`config.mk`:
```
export PLATFORM = ihp-sg13g2
export DESIGN_NAME = ofdm_payload_sched
export DESIGN_NICKNAME = d
export VERILOG_FILES = /design/src/rtl/ofdm_payload_sched.sv
export SDC_FILE = /design/constraint.sdc
export NUM_CORES = 1
export LEC_CHECK = 0
export ABC_AREA = 1
export BUFFER_PORTS_ARGS = -buffer_cell sg13g2_buf_2
export CAP_MARGIN = 20
export CORE_MARGIN = 24
export CORE_UTILIZATION = 65
export DETAILED_ROUTE_END_ITERATION = 10
export PLACE_DENSITY = 0.92
export SLEW_MARGIN = 40
export SYNTH_ARGS = -nofsm -noshare
export SYNTH_HDL_FRONTEND = slang
export SYNTH_SLANG_ARGS = --single-unit
```
`constraint.sdc`:
```
create_clock -name clk -period 5.3 [get_ports clk]
set_input_delay 0.53 -clock clk [delete_from_list [all_inputs] [get_ports clk]]
set_output_delay 0.53 -clock clk [all_outputs]
set_load 0.02 [all_outputs]
```
`src/rtl/ofdm_payload_sched.sv`:
```
// Frame scheduler for ofdm_payload_gen: buffers a symbol of source words, bursts it, then waits for out_done.
// Define OFDM_PAYLOAD_SCHED_PINGPONG_EN for a second buffer that fills while the other symbol is sent.
module ofdm_payload_sched #(
    parameter int unsigned NSC          = 48,
    parameter int unsigned SYM_CNT_W    = 10,
    parameter logic [7:0]  PAD_VALUE    = 8'h00,
    parameter int unsigned DONE_TIMEOUT = 1023
) (
    input  logic                 clk,
    input  logic                 reset_n,
    input  logic                 start,
    input  logic [SYM_CNT_W-1:0] num_sym,
    input  logic [2:0]           modulation,
    input  logic                 s_valid,
    input  logic [7:0]           s_data,
    input  logic                 s_last,
    output logic                 s_ready,
    output logic                 pg_data_en,
    output logic [7:0]           pg_data,
    output logic [2:0]           pg_modulation,
    input  logic                 pg_done,
    output logic                 busy,
    output logic [SYM_CNT_W-1:0] sym_idx,
    output logic                 frame_done,
    output logic                 err_timeout
);

`ifdef OFDM_PAYLOAD_SCHED_PINGPONG_EN
    localparam int unsigned NBUF = 2;
`else
    localparam int unsigned NBUF = 1;
`endif
    localparam int unsigned IW = (NSC > 1) ? $clog2(NSC) : 1;
    localparam int unsigned CW = $clog2(NSC + 1);
    localparam int unsigned TW = $clog2(DONE_TIMEOUT + 1);

    typedef enum logic [1:0] {IDLE, FILL, BURST, WAIT_DONE} state_t;

    state_t               state_q, state_d;
    logic [7:0]           mem_q [NBUF][NSC];
    logic [NBUF-1:0]      full_q, full_d;
    logic [CW-1:0]        lvl_q [NBUF];
    logic [CW-1:0]        lvl_d [NBUF];
    logic                 wb_q, wb_d, rb_q, rb_d;
    logic [IW-1:0]        wcnt_q, wcnt_d, rcnt_q, rcnt_d;
    logic                 pad_q, pad_d;
    logic [SYM_CNT_W-1:0] fsym_q, fsym_d, nsym_q, nsym_d, sym_idx_q, sym_idx_d;
    logic [2:0]           mod_q, mod_d;
    logic [TW-1:0]        tmo_q, tmo_d;
    logic                 err_q, err_d, frame_done_q, frame_done_d;
    logic                 pg_data_en_q, pg_data_en_d;
    logic [7:0]           pg_data_q, pg_data_d;
    logic                 wr_room, wr_en, fill_done, nwb, nrb;

    // A buffer is writable while it is not holding a completed symbol and the frame still needs symbols.
    assign wr_room = (state_q != IDLE) && !full_q[wb_q] && (fsym_q < nsym_q);
    assign s_ready = wr_room && !pad_q;
    assign nwb     = (NBUF > 1) ? ~wb_q : wb_q;
    assign nrb     = (NBUF > 1) ? ~rb_q : rb_q;

    always_comb begin
        state_d      = state_q;
        full_d       = full_q;
        lvl_d        = lvl_q;
        wb_d         = wb_q;
        rb_d         = rb_q;
        wcnt_d       = wcnt_q;
        rcnt_d       = rcnt_q;
        pad_d        = pad_q;
        fsym_d       = fsym_q;
        nsym_d       = nsym_q;
        sym_idx_d    = sym_idx_q;
        mod_d        = mod_q;
        tmo_d        = tmo_q;
        err_d        = err_q;
        frame_done_d = 1'b0;
        pg_data_en_d = 1'b0;
        pg_data_d    = '0;
        wr_en        = 1'b0;
        fill_done    = 1'b0;

        // Writer: after the source ended, each remaining symbol completes empty and reads as padding.
        if (wr_room && pad_q) begin
            fill_done    = 1'b1;
            lvl_d[wb_q]  = '0;
        end else if (s_ready && s_valid) begin
            wr_en  = 1'b1;
            wcnt_d = wcnt_q + 1'b1;
            if (s_last) begin
                pad_d = 1'b1;
            end
            if (s_last || (wcnt_q == IW'(NSC - 1))) begin
                fill_done   = 1'b1;
                lvl_d[wb_q] = CW'(wcnt_q) + 1'b1;
            end
        end
        if (fill_done) begin
            full_d[wb_q] = 1'b1;
            wcnt_d       = '0;
            fsym_d       = fsym_q + 1'b1;
            wb_d         = nwb;
        end

        case (state_q)
            IDLE: begin
                if (start) begin
                    nsym_d    = (num_sym == '0) ? SYM_CNT_W'(1) : num_sym;
                    mod_d     = modulation;
                    sym_idx_d = '0;
                    wcnt_d    = '0;
                    rcnt_d    = '0;
                    wb_d      = 1'b0;
                    rb_d      = 1'b0;
                    full_d    = '0;
                    pad_d     = 1'b0;
                    fsym_d    = '0;
                    err_d     = 1'b0;
                    state_d   = FILL;
                end
            end
            FILL: begin
                if (full_q[rb_q] || (fill_done && (wb_q == rb_q))) begin
                    rcnt_d  = '0;
                    state_d = BURST;
                end
            end
            BURST: begin
                pg_data_en_d = 1'b1;
                pg_data_d    = (CW'(rcnt_q) < lvl_q[rb_q]) ? mem_q[rb_q][rcnt_q] : PAD_VALUE;
                rcnt_d       = rcnt_q + 1'b1;
                if (rcnt_q == IW'(NSC - 1)) begin
                    rcnt_d  = '0;
                    tmo_d   = '0;
                    state_d = WAIT_DONE;
                end
            end
            WAIT_DONE: begin
                if (pg_done) begin
                    full_d[rb_q] = 1'b0;
                    rb_d         = nrb;
                    if (sym_idx_q == nsym_q - 1'b1) begin
                        frame_done_d = 1'b1;
                        state_d      = IDLE;
                    end else begin
                        sym_idx_d = sym_idx_q + 1'b1;
                        // Only the alternate buffer can already hold the next symbol.
                        if ((NBUF > 1) && (full_q[nrb] || (fill_done && (wb_q == nrb)))) begin
                            state_d = BURST;
                        end else begin
                            state_d = FILL;
                        end
                    end
                end else if (tmo_q == TW'(DONE_TIMEOUT - 1)) begin
                    err_d        = 1'b1;
                    frame_done_d = 1'b1;
                    state_d      = IDLE;
                end else begin
                    tmo_d = tmo_q + 1'b1;
                end
            end
            default: state_d = IDLE;
        endcase
    end

    always_ff @(posedge clk or negedge reset_n) begin
        if (!reset_n) begin
            state_q      <= IDLE;
            full_q       <= '0;
            lvl_q        <= '{default: '0};
            wb_q         <= 1'b0;
            rb_q         <= 1'b0;
            wcnt_q       <= '0;
            rcnt_q       <= '0;
            pad_q        <= 1'b0;
            fsym_q       <= '0;
            nsym_q       <= '0;
            sym_idx_q    <= '0;
            mod_q        <= '0;
            tmo_q        <= '0;
            err_q        <= 1'b0;
            frame_done_q <= 1'b0;
            pg_data_en_q <= 1'b0;
            pg_data_q    <= '0;
        end else begin
            state_q      <= state_d;
            full_q       <= full_d;
            lvl_q        <= lvl_d;
            wb_q         <= wb_d;
            rb_q         <= rb_d;
            wcnt_q       <= wcnt_d;
            rcnt_q       <= rcnt_d;
            pad_q        <= pad_d;
            fsym_q       <= fsym_d;
            nsym_q       <= nsym_d;
            sym_idx_q    <= sym_idx_d;
            mod_q        <= mod_d;
            tmo_q        <= tmo_d;
            err_q        <= err_d;
            frame_done_q <= frame_done_d;
            pg_data_en_q <= pg_data_en_d;
            pg_data_q    <= pg_data_d;
        end
    end

    always_ff @(posedge clk) begin
        if (wr_en) begin
            mem_q[wb_q][wcnt_q] <= s_data;
        end
    end

    assign busy          = (state_q != IDLE);
    assign sym_idx       = sym_idx_q;
    assign pg_modulation = mod_q;
    assign frame_done    = frame_done_q;
    assign err_timeout   = err_q;
    assign pg_data_en    = pg_data_en_q;
    assign pg_data       = pg_data_q;

endmodule

```
==> key figures, run 1 <==
Timing
  – Fmax: 348 MHz
  – Max-fanout violation count: 1
  – RSZ-0062 raised after global routing: false
  – Worst setup margin: about 2.4 ns
  – Min Tclk post-route: roughly 2.9 ns
  – Clock skew: 0.0159 ns
  – Fin Setup TNS: 0 ns
  – Slew margin rel.: 0.598
  – Final period utilization: 0.541
  – Final setup fails: 0
  – Hold WS: ~0.29 ns
  – Max Slew Vio Count: 0
  – Slew @ Worst Pin: about 1.0 ns
  – Fin. Hold Viols: 0

Global routing
  – Initial antenna violation count: 0
  – Grt total ovfl: 0
  – Vias in the first global route: ~20,000
  – Global-route wire length before repair: approximately 140 mm
  – Maximum number of pins on one net before global-route repair: 17
  – Gr usage total: 0.136

Place
  – Final Wtd Congestion: 0.532
  – Setup WS pre-CTS: 2.71 ns
  – # placed instances: around 3,000
  – Placed inst area: approximately 43,000 um2
  – Port-buffer cells: 52
  – Detail Placement HPWL: between 60 and 70 mm

Setup path
  – WP data required: 5.58 ns
  – Crit path max fanout: 7
  – Worst setup path end: fsym_q[8]
  – Kind of end point of the critical path: register
  – Arr. time, crit path: 3.15 ns
  – Reg2reg path depth: 20
  – Crit Path Class: reg -> reg
  – CP startpoint kind: register
  – Setup slack, reg-to-reg: ~2.4 ns
  – CP Launch Point: nsym_q[1]
  – RR Startpoint: nsym_q[1]
  – RR Endpoint: fsym_q[8]

Run status
  – Status: finished, violations left
  – Failing checks: fanout limit

CTS
  – Clk root buf: buf_8
  – H-tree depth: 4
  – Cts bufs inserted: 75
  – CTS Hold Bufs: 0
  – Post-CTS setup buffer count: 0
  – CTS Sinks: between 400 and 500
  – Clk pin slew, worst setup/hold paths: ~0.020 ns
  – CTS tree: done
  – Max Buffers Root-to-Sink: 3
  – Skew-Pair Late Insertion Delay: 0.41 ns
  – Post-CTS sizing: 0

Synthesis
  – Synth Cell Area: between 40,000 and 50,000 um2
  – Sequential area share after synthesis: 0.559
  – Synthesis Warnings: 1
  – Yosys top cell area share: 0.559
  – Top post-synthesis cells by count: nand2_1 (549), dfrbpq_1 (460), o21ai_1 (408), nand3_1 (258), nand2b_1 (191)
  – Cells after Synth: between 2,000 and 3,000
  – Synth cell types: 31
  – Largest cells by area after synthesis: dfrbpq_1 (56%), nand2_1 (9.9%), o21ai_1 (9.2%), nand3_1 (5.8%), nand2b_1 (4.3%)
  – Most frequent cell after synthesis: nand2_1
  – Prevailing post-synth register cell: dfrbpq_1
  – #FFs+latches synth: 460
  – Post-synthesis area per instance: ~16 um2
  – Biggest area consumer among synthesized cells: dfrbpq_1

Hold path
  – Min-delay worst type: reg -> reg

Detailed routing
  – WL/cell: a little over 30 um
  – Final WL: 93.5 mm
  – Total number of vias: just over 20,000
  – Metal3 routed WL: 38.1 mm
  – DR WL Metal4: 9.65 mm
  – Post-route antenna net violation count: 0
  – Drt initial violations: 1,943
  – Pre-antenna DRT Iters: 5
  – Metal2 wire length: 45.5 mm
  – Via-to-Cell Ratio: 6.67
  – DRC Markers: 0

Job
  – Maxcap violations: 0

Final layout
  – Finished Cell Area: approximately 47,000 um2
  – Layout area overhead: 16.8%
  – Share of cells above drive strength 1: 0.0556
  – Final core occ: 0.770
  – Fin cells: between 3,000 and 4,000
  – Nets: 3,117
  – # diodes: 0

Power
  – Clock network fraction of design power: 0.327
  – Leak: 1240 nW
  – Total power: 10.1 mW
  – VDD IR-drop max: about 6.7 mV
  – Seq pwr share: 0.514
  – Sw Pwr: approximately 2.3 mW
  – PwrDens: approximately 220 nW/um2
  – Comb power frac: 0.159
  – Internal Power: around 7.8 mW
  – Sw frac: 0.232

Floorplanning
  – Rows: 65
  – Die H: between 200 and 300 um
  – Die W: between 200 and 300 um
  – Total die area: 88,300 um2
  – Ports: 53
  – Well tap count: 0
  – Core Footprint: between 60,000 and 70,000 um2
  – Initial Utilization: 0.659
[critical path, cell delays in order (launching register included)]
cell and delay [ns]:
dfrbpq_1 0.22, inv_1 0.11, nor2_1 0.11, a21oi_1 0.08, nand2_1 0.06, nand2_1 0.06, nand2_1 0.06, nand2_1 0.07
nand2_1 0.06, nand2_2 0.06, nand2_2 0.04, nand3_1 0.19, nor3_2 0.18, nand3_1 0.35, nand2_2 0.14, buf_1 0.16
nand4_1 0.24, nor3_2 0.22, nand4_1 0.21, nand2_1 0.10, nor2_2 0.04
[worst min-delay path by stage]
| stage | endpoint | from | cells after the start | slack, ns |
|---|---|---|---|---|
| after floorplan | mem_q[0][117] | mem_q[0][117] | 2 | 0.27 |
| after global placement | mem_q[0][284] | mem_q[0][284] | 2 | 0.27 |
| after detailed placement | mem_q[0][94] | mem_q[0][94] | 2 | 0.28 |
| after CTS | mem_q[0][94] | mem_q[0][94] | 2 | 0.29 |
| after global routing | mem_q[0][154] | s_data[2] | 3 | 0.28 |
| final | mem_q[0][338] | mem_q[0][338] | 2 | 0.29 |
[cells by family (layout without fill, tap and decap cells)]
family          after synthesis  count (layout)  synth area share
compound gates              570             570             0.131
xor+xnor                     20              20           0.00720
buf+inv                     336             496            0.0653
flops                       460             460             0.559
mux                           6               6           0.00270
other cells                   1             384          0.000180
simple gates               1159            1159             0.235
[sequential cells by signal, indices dropped and copies added (netlist names), 3 cells and up]
register and count:
nsym_q 10, wcnt_q 6, rcnt_q 6, tmo_q 10, sym_idx 10, mem_q 384
fsym_q 10, pg_modulation 3, lvl_q 6, pg_data 8
[metal layers]
metal | GRT usage | share of wire
Metal2 | 0.350 | 0.49
Metal3 | 0.196 | 0.41
Metal4 | 0.0142 | 0.10
Metal5 | 0.000387 | 0.0032
[layout by cell type, fill, tap and decap left out, drive strengths merged]
cell / n
nor2b: 17
nand2: 558
nor4: 2
tiehi: 384
a21oi: 114
xnor2: 18
nand2b: 191
nand3: 258
nand4: 6
buf: 402
a21o: 2
inv: 94
xor2: 2
a221oi: 3
and2: 3
nand3b: 1
a22oi: 43
dfrbpq: 460
mux2: 6
nor2: 73
o21ai: 408
nor3: 50
[cell type report]
class,count,area [um2]
multi-input cells,1755,15200
clock buffers,81,3650
tie cells,384,2790
fillers,2246,14100
inverters,93,537
flip-flops and latches,460,22500
clock inverters,1,10.9
repair buffers,321,2420
[power by group through the flow]
| stage | clock network, mW | registers (mW) | logic [mW] |
|---|---|---|---|
| floorplan | 0 | 5.20 | 1.04 |
| global placement | 0 | 5.22 | 1.44 |
| global route | 3.43 | 5.22 | 1.76 |
| detailed placement | 0 | 5.23 | 1.49 |
| finish | 3.31 | 5.21 | 1.61 |
| CTS | 3.30 | 5.20 | 1.56 |
Power figures use the tool's default switching activity.
==> run 2: changes to the inputs <==
--- a/config.mk
+++ b/config.mk
@@ -9,9 +9,9 @@
 export BUFFER_PORTS_ARGS = -buffer_cell sg13g2_buf_2
 export CAP_MARGIN = 20
 export CORE_MARGIN = 24
-export CORE_UTILIZATION = 65
+export CORE_UTILIZATION = 61
 export DETAILED_ROUTE_END_ITERATION = 10
-export PLACE_DENSITY = 0.92
+export PLACE_DENSITY = 0.88
 export SLEW_MARGIN = 40
 export SYNTH_ARGS = -nofsm -noshare
 export SYNTH_HDL_FRONTEND = slang
==> constraint.sdc (replaced) <==
create_clock -name clk -period 2.7 [get_ports clk]
set_input_delay 0.27 -clock clk [delete_from_list [all_inputs] [get_ports clk]]
set_output_delay 0.27 -clock clk [all_outputs]
set_load 0.02 [all_outputs]
==> run 2 against run 1 <==
The run still ends with fanout limit unresolved. First-iteration DRC count shrank 10%. Hold slack got worse by 0.22 ns. Critical endpoint is now mem_q[0][215]. Clock skew decreased by 0.0031 ns.
==> key figures, run 2 (synthesized netlist as in run 1, its figures left out) <==
Timing
  – Final period utilization: 0.955 (was 0.541)
  – Slew margin rel.: 0.723 (was 0.598)
  – Max-fanout violation count: 1 (unchanged)
  – Final setup fails: 0 (unchanged)
  – Slew @ Worst Pin: 0.694 ns (was 1.01 ns)
  – Clock skew: 0.0129 ns (was 0.0159 ns)
  – Min Tclk post-route: 2.58 ns (was 2.87 ns)
  – RSZ-0062 raised after global routing: true (was false)
  – Max Slew Vio Count: 0 (unchanged)
  – Hold WS: 0.0685 ns (was 0.286 ns)
  – Fmax: 388 MHz (was 348 MHz)
  – Fin. Hold Viols: 0 (unchanged)

Global routing
  – Global-route wire length before repair: 135 mm (was 143 mm)
  – Initial antenna violation count: 0 (unchanged)
  – Maximum number of pins on one net before global-route repair: 17 (unchanged)
  – Vias in the first global route: 19,196 (was 19,804)
  – Gr usage total: 0.121 (was 0.136)
  – Grt total ovfl: 0 (unchanged)

Run status
  – Failing checks: fanout limit (unchanged)
  – Status: finished, violations left (unchanged)

Setup path
  – Crit path max fanout: 8 (was 7)
  – Reg2reg path depth: 19 (was 20)
  – Crit Path Class: reg -> reg (unchanged)
  – RR Endpoint: mem_q[0][215] (was fsym_q[8])
  – Kind of end point of the critical path: register (unchanged)
  – Arr. time, crit path: 2.83 ns (was 3.15 ns)
  – Setup slack, reg-to-reg: 0.12 ns (was 2.43 ns)
  – RR Startpoint: nsym_q[2] (was nsym_q[1])
  – CP startpoint kind: register (unchanged)
  – WP data required: 2.95 ns (was 5.58 ns)

Detailed routing
  – Post-route antenna net violation count: 0 (unchanged)
  – DRC Markers: 0 (unchanged)
  – Pre-antenna DRT Iters: 5 (unchanged)
  – Final WL: 87.8 mm (was 93.5 mm)
  – Drt initial violations: 1,741 (was 1,943)
  – Total number of vias: 19,987 (was 20,641)
  – WL/cell: 28.2 um (was 30.2 um)
  – Via-to-Cell Ratio: 6.41 (was 6.67)

Place
  – Port-buffer cells: 52 (unchanged)
  – Placed inst area: 43,700 um2 (was 43,500 um2)
  – Final Wtd Congestion: 0.519 (was 0.532)
  – Detail Placement HPWL: 62.6 mm (was 62.5 mm)
  – # placed instances: 3,036 (was 3,013)

Hold path
  – WHS Path Cells: 3 (was 2)
  – Worst hold path startpoint: num_sym[6] (was mem_q[0][338])
  – WHS Endpoint: nsym_q[6] (was mem_q[0][338])
  – Min-delay worst type: in -> reg (was reg -> reg)

Power
  – Sw Pwr: 4.44 mW (was 2.35 mW)
  – Comb power frac: 0.157 (was 0.159)
  – Seq pwr share: 0.517 (was 0.514)
  – Sw frac: 0.225 (was 0.232)
  – Internal Power: 15.3 mW (was 7.78 mW)
  – PwrDens: 417 nW/um2 (was 215 nW/um2)
  – VDD IR-drop max: 11.9 mV (was 6.69 mV)
  – Leak: 1440 nW (was 1240 nW)
  – Clock network fraction of design power: 0.326 (was 0.327)

Final layout
  – Filler Cells Inserted: 2,661 (was 2,246)
  – Fin cells: 3,118 (was 3,095)
  – Nets: 3,140 (was 3,117)
  – Layout area overhead: 17.4% (was 16.8%)
  – Largest register FFs: 384 (unchanged)
  – Share of cells above drive strength 1: 0.0629 (was 0.0556)
  – Finished Cell Area: 47,400 um2 (was 47,100 um2)
  – Commonest non-fill, non-tap cells in the layout: nand2_1 (544), dfrbpq_1 (460), o21ai_1 (408) (was nand2_1 (549), dfrbpq_1 (460), o21ai_1 (408))
  – Most common cell after layout, fill and taps aside: nand2_1 (unchanged)
  – Final core occ: 0.728 (was 0.770)
  – Top reg by flops: mem_q (unchanged)
  – # diodes: 0 (unchanged)

CTS
  – CTS Sinks: 460 (unchanged)
  – Cts bufs inserted: 75 (unchanged)
  – H-tree depth: 4 (unchanged)
  – Max Buffers Root-to-Sink: 3 (unchanged)
  – Clk root buf: buf_8 (unchanged)
  – Skew-Pair Late Insertion Delay: 0.40 ns (was 0.41 ns)
  – CTS tree: done (unchanged)
  – CTS Hold Bufs: 0 (unchanged)
  – Clk pin slew, worst setup/hold paths: 0.02 ns (about the same)

Floorplanning
  – Rows: 67 (was 65)
  – Die H: 305 um (was 297 um)
  – Total die area: 93,100 um2 (was 88,300 um2)
  – Core Footprint: 65,000 um2 (was 61,200 um2)
  – Well tap count: 0 (unchanged)
  – Die W: 305 um (was 297 um)
  – Ports: 53 (unchanged)
  – Initial Utilization: 0.620 (was 0.659)

Job
  – Maxcap violations: 0 (unchanged)
## run 2: per-stage QoR
stage / setup WS (ns) / power, mW / TNS [ns]
final: 0.123 / 19.7 / 0
after global routing: -0.0636 / 20.3 / -0.435
after CTS: 0.191 / 19.6 / 0
after detailed placement: 0.261 / 13.2 / 0
after global placement: 0.422 / 13.1 / 0
after floorplan: 0.890 / 12.2 / 0
## run 2: layout make-up
cell class,count,area [um2],area share
Multi-Input combinational cell,1755,15200,0.321
Tie cell,384,2790,0.0588
Clock inverter,1,10.9,0.000230
Timing Repair Buffer,344,2650,0.0559
Clock buffer,81,3650,0.0771
Inverter,93,537,0.0113
Sequential cell,460,22500,0.476
## run 2: how the worst max path moves through the flow
stage | from | to | cells past startpoint
2_1_floorplan | nsym_q[2] | fsym_q[8] | 22
3_3_place_gp | nsym_q[2] | mem_q[0][94] | 20
3_5_place_dp | nsym_q[2] | mem_q[0][91] | 20
4_1_cts | nsym_q[2] | mem_q[0][91] | 20
5_1_grt | nsym_q[2] | mem_q[0][215] | 19
6_report | nsym_q[2] | mem_q[0][215] | 19
## run 2: critical path, cell delays in order (launching register included)
cell and delay, ns:
dfrbpq_1 0.23, inv_4 0.06, nand2_1 0.04, a21oi_1 0.04
nor2_1 0.09, nand2_1 0.10, nand2_1 0.05, nand2_1 0.05
nand2_1 0.05, nand2_2 0.05, nand2_2 0.04, nand3_1 0.19
nor2_2 0.19, inv_1 0.15, nor2_1 0.08, buf_1 0.14
and2_1 0.26, nand2_1 0.29, buf_1 0.19, o21ai_1 0.13
## run 2: power by group through the flow
stage	clock network, mW	registers, mW	logic (mW)
4_1_cts	6.43	10.2	3.01
3_3_place_gp	0	10.2	2.83
6_report	6.44	10.2	3.10
2_1_floorplan	0	10.2	2.04
3_5_place_dp	0	10.3	2.92
5_1_grt	6.69	10.2	3.39
## run 2: routing by layer
| layer | GRT usage | wire, um |
|---|---|---|
| Metal2 | 0.304 | 43100 |
| Metal3 | 0.181 | 36900 |
| Metal4 | 0.0111 | 7540 |
| Metal5 | 0.000954 | 277 |
## run 2: timing repair
action                                 in CTS  in global routing
resized for setup                           0                  6
setup endpoints to repair                   0                 20
endpoints found under the hold margin       0                  0
setup buffers                               0                  0
==> run 3: changes to the inputs <==
--- a/config.mk
+++ b/config.mk
@@ -9,9 +9,9 @@
 export BUFFER_PORTS_ARGS = -buffer_cell sg13g2_buf_2
 export CAP_MARGIN = 20
 export CORE_MARGIN = 24
-export CORE_UTILIZATION = 61
+export CORE_UTILIZATION = 35
 export DETAILED_ROUTE_END_ITERATION = 10
-export PLACE_DENSITY = 0.88
+export PLACE_DENSITY = 0.57
 export SLEW_MARGIN = 40
 export SYNTH_ARGS = -nofsm -noshare
 export SYNTH_HDL_FRONTEND = slang
==> run 3 against run 2 <==
The flow still finishes with violations (fanout limit). Clock-buffer cell count unchanged. Routed wire length down 0.67%. First-iteration DRC count down 50%. Flip-flop and latch count unchanged. Final area up 0.20%. Clock power up 0.8%. Utilization down 31 points. Via count down 8.7%. Setup slack better by 0.18 ns. Register-to-register slack better by 0.18 ns. Final cell count up 0.29%.
==> key figures, run 3 (synthesized netlist as in run 1, its figures left out) <==
Place
  – Detail Placement HPWL: 67.0 mm (was 62.6 mm)
  – Port-buffer cells: 52 (unchanged)
  – Setup WS pre-CTS: 0.313 ns (was 0.261 ns)
  – # placed instances: 3,045 (was 3,036)
  – Placed inst area: 43,800 um2 (was 43,700 um2)
  – Final Wtd Congestion: 0.475 (was 0.519)

Timing
  – Worst setup margin: 0.303 ns (was 0.123 ns)
  – Max-fanout violation count: 1 (unchanged)
  – Max Slew Vio Count: 0 (unchanged)
  – Fmax: 417 MHz (was 388 MHz)
  – Fin. Hold Viols: 0 (unchanged)
  – Slew @ Worst Pin: 0.722 ns (was 0.694 ns)
  – RSZ-0062 raised after global routing: false (was true)
  – Fin Setup TNS: 0 ns (unchanged)
  – Final period utilization: 0.888 (was 0.955)
  – Clock skew: 0.0113 ns (was 0.0129 ns)
  – Slew margin rel.: 0.712 (was 0.723)
  – Min Tclk post-route: 2.40 ns (was 2.58 ns)
  – Final setup fails: 0 (unchanged)

Detailed routing
  – Post-route antenna net violation count: 0 (unchanged)
  – Total number of vias: 18,243 (was 19,987)
  – Metal2 wire length: 43.2 mm (was 43.1 mm)
  – Final WL: 87.2 mm (was 87.8 mm)
  – DR WL Metal4: 2.10 mm (was 7.54 mm)
  – WL/cell: 27.9 um (was 28.2 um)
  – DRC Markers: 0 (unchanged)
  – Via-to-Cell Ratio: 5.83 (was 6.41)
  – Metal3 routed WL: 41.8 mm (was 36.9 mm)
  – Pre-antenna DRT Iters: 5 (unchanged)
  – Drt initial violations: 873 (was 1,741)
  – Top sig layer: Metal5 (unchanged)

Power
  – VDD IR-drop max: 10.9 mV (was 11.9 mV)
  – Leak: 4390 nW (was 1440 nW)
  – PwrDens: 416 nW/um2 (was 417 nW/um2)

Setup path
  – RR Startpoint: nsym_q[2] (unchanged)
  – Crit path max fanout: 8 (unchanged)
  – WP data required: 2.89 ns (was 2.95 ns)
  – Arr. time, crit path: 2.58 ns (was 2.83 ns)
  – Crit Path Class: reg -> reg (unchanged)
  – Reg2reg path depth: 17 (was 19)
  – RR Endpoint: mem_q[0][272] (was mem_q[0][215])
  – Slowest cell on crit path: nand2_1 (unchanged)
  – Crit-path most repeated cell: nand2_1 (unchanged)
  – Crit-path cells: xor2_1 -> nor2b_1 -> nand2_1 -> nand2_1 -> nand2_1 -> nand2_1 -> nand2_1 -> nand2_2 -> nand2_2 -> nand3_1 -> buf_1 -> nor3_2 -> inv_1 -> nor2b_1 -> nand2_1 -> buf_2 -> o21ai_1 (was inv_4 -> nand2_1 -> a21oi_1 -> nor2_1 -> nand2_1 -> nand2_1 -> nand2_1 -> nand2_1 -> nand2_2 -> nand2_2 -> nand3_1 -> nor2_2 -> inv_1 -> nor2_1 -> buf_1 -> and2_1 -> nand2_1 -> buf_1 -> o21ai_1)
  – Setup slack, reg-to-reg: 0.30 ns (was 0.12 ns)
  – Kind of end point of the critical path: register (unchanged)
  – Max incr delay on CP: 0.37 ns (was 0.29 ns)
  – CP startpoint kind: register (unchanged)

Final layout
  – Largest register FFs: 384 (unchanged)
  – Top reg by flops: mem_q (unchanged)
  – Fin cells: 3,127 (was 3,118)
  – Layout area overhead: 17.6% (was 17.4%)
  – Most common cell after layout, fill and taps aside: nand2_1 (unchanged)
  – # diodes: 0 (unchanged)
  – Finished Cell Area: 47,500 um2 (was 47,400 um2)
  – Share of cells above drive strength 1: 0.0620 (was 0.0629)
  – Commonest non-fill, non-tap cells in the layout: nand2_1 (549), dfrbpq_1 (460), o21ai_1 (408) (was nand2_1 (544), dfrbpq_1 (460), o21ai_1 (408))
  – Nets: 3,149 (was 3,140)

Hold path
  – Min-delay worst type: in -> reg (unchanged)
  – WHS Endpoint: nsym_q[3] (was nsym_q[6])
  – Worst hold path startpoint: num_sym[3] (was num_sym[6])
  – WHS Path Cells: 3 (unchanged)

Floorplanning
  – Die H: 388 um (was 305 um)
  – Well tap count: 0 (unchanged)
  – Initial Utilization: 0.353 (was 0.620)
  – Core Footprint: 114,000 um2 (was 65,000 um2)
  – Total die area: 150,000 um2 (was 93,100 um2)
  – Die W: 388 um (was 305 um)
  – Ports: 53 (unchanged)
  – Rows: 89 (was 67)

Global routing
  – Global-route wire length before repair: 131 mm (was 135 mm)
  – Grt total ovfl: 0 (unchanged)
  – Vias in the first global route: 18,611 (was 19,196)
  – Gr usage total: 0.0752 (was 0.121)
  – Maximum number of pins on one net before global-route repair: 17 (unchanged)
  – Initial antenna violation count: 0 (unchanged)

CTS
  – Skew-Pair Late Insertion Delay: 0.34 ns (was 0.40 ns)
  – CTS Sinks: 460 (unchanged)
  – Max Buffers Root-to-Sink: 3 (unchanged)
  – Post-CTS sizing: 0 (unchanged)
  – H-tree depth: 4 (unchanged)
  – CTS tree: done (unchanged)
  – Clk pin slew, worst setup/hold paths: 0.02 ns (about the same)
  – CTS Hold Bufs: 0 (unchanged)
  – Post-CTS setup buffer count: 0 (unchanged)
  – Clk root buf: buf_16 (was buf_8)
  – Cts bufs inserted: 75 (unchanged)

Run status
  – Status: finished, violations left (unchanged)
  – Failing checks: fanout limit (unchanged)

Job
  – Maxcap violations: 0 (unchanged)
## run 3: worst max path at each step
stage,start,cells after the start,slack [ns],endpoint
after floorplan,nsym_q[2],22,0.89,fsym_q[8]
after global placement,nsym_q[2],18,0.30,mem_q[0][275]
after detailed placement,nsym_q[2],17,0.31,mem_q[0][272]
after CTS,nsym_q[2],17,0.29,mem_q[0][272]
after global routing,nsym_q[2],18,0.10,mem_q[0][300]
final,nsym_q[2],17,0.30,mem_q[0][272]
## run 3: power by group
part	internal [mW]	total, mW	switching [mW]
clock	4.36	6.49	2.13
combinational	1.02	3.03	2.00
sequential	9.96	10.2	0.245
## run 3: final cells by class
type / instances / area, um2
multi-input cells: 1755 / 15200
flip-flops and latches: 460 / 22500
tie cells: 384 / 2790
clock inverters: 1 / 10.9
clock buffers: 81 / 3670
fillers: 7075 / 66700
inverters: 93 / 537
repair buffers: 353 / 2740
## run 3: worst max-delay path, delay by kind of cell, from the launching register on
family	cells	cell delay, ns
and+or+nand+nor	12	1.33
buffers and inverters	3	0.44
DFF	1	0.23
xor gates and xnor gates	1	0.15
AOI/OAI and AO/OA	1	0.11
## run 3: routing by layer
metal   up-vias  GRT usage
Metal1     9565          -
Metal2     8317      0.170
Metal3      350      0.133
Metal4       11    0.00109
Metal5        -          0
## run 3: through the flow
stage / total power, mW / hold slack, ns / util
4_1_cts: 19.8 / 0.0638 / 0.416
6_report: 19.7 / 0.127 / 0.416
3_5_place_dp: 13.3 / 0.278 / 0.383
2_1_floorplan: 12.2 / 0.265 / -
3_3_place_gp: 13.3 / 0.275 / 0.383
5_1_grt: 20.5 / 0.0587 / 0.416
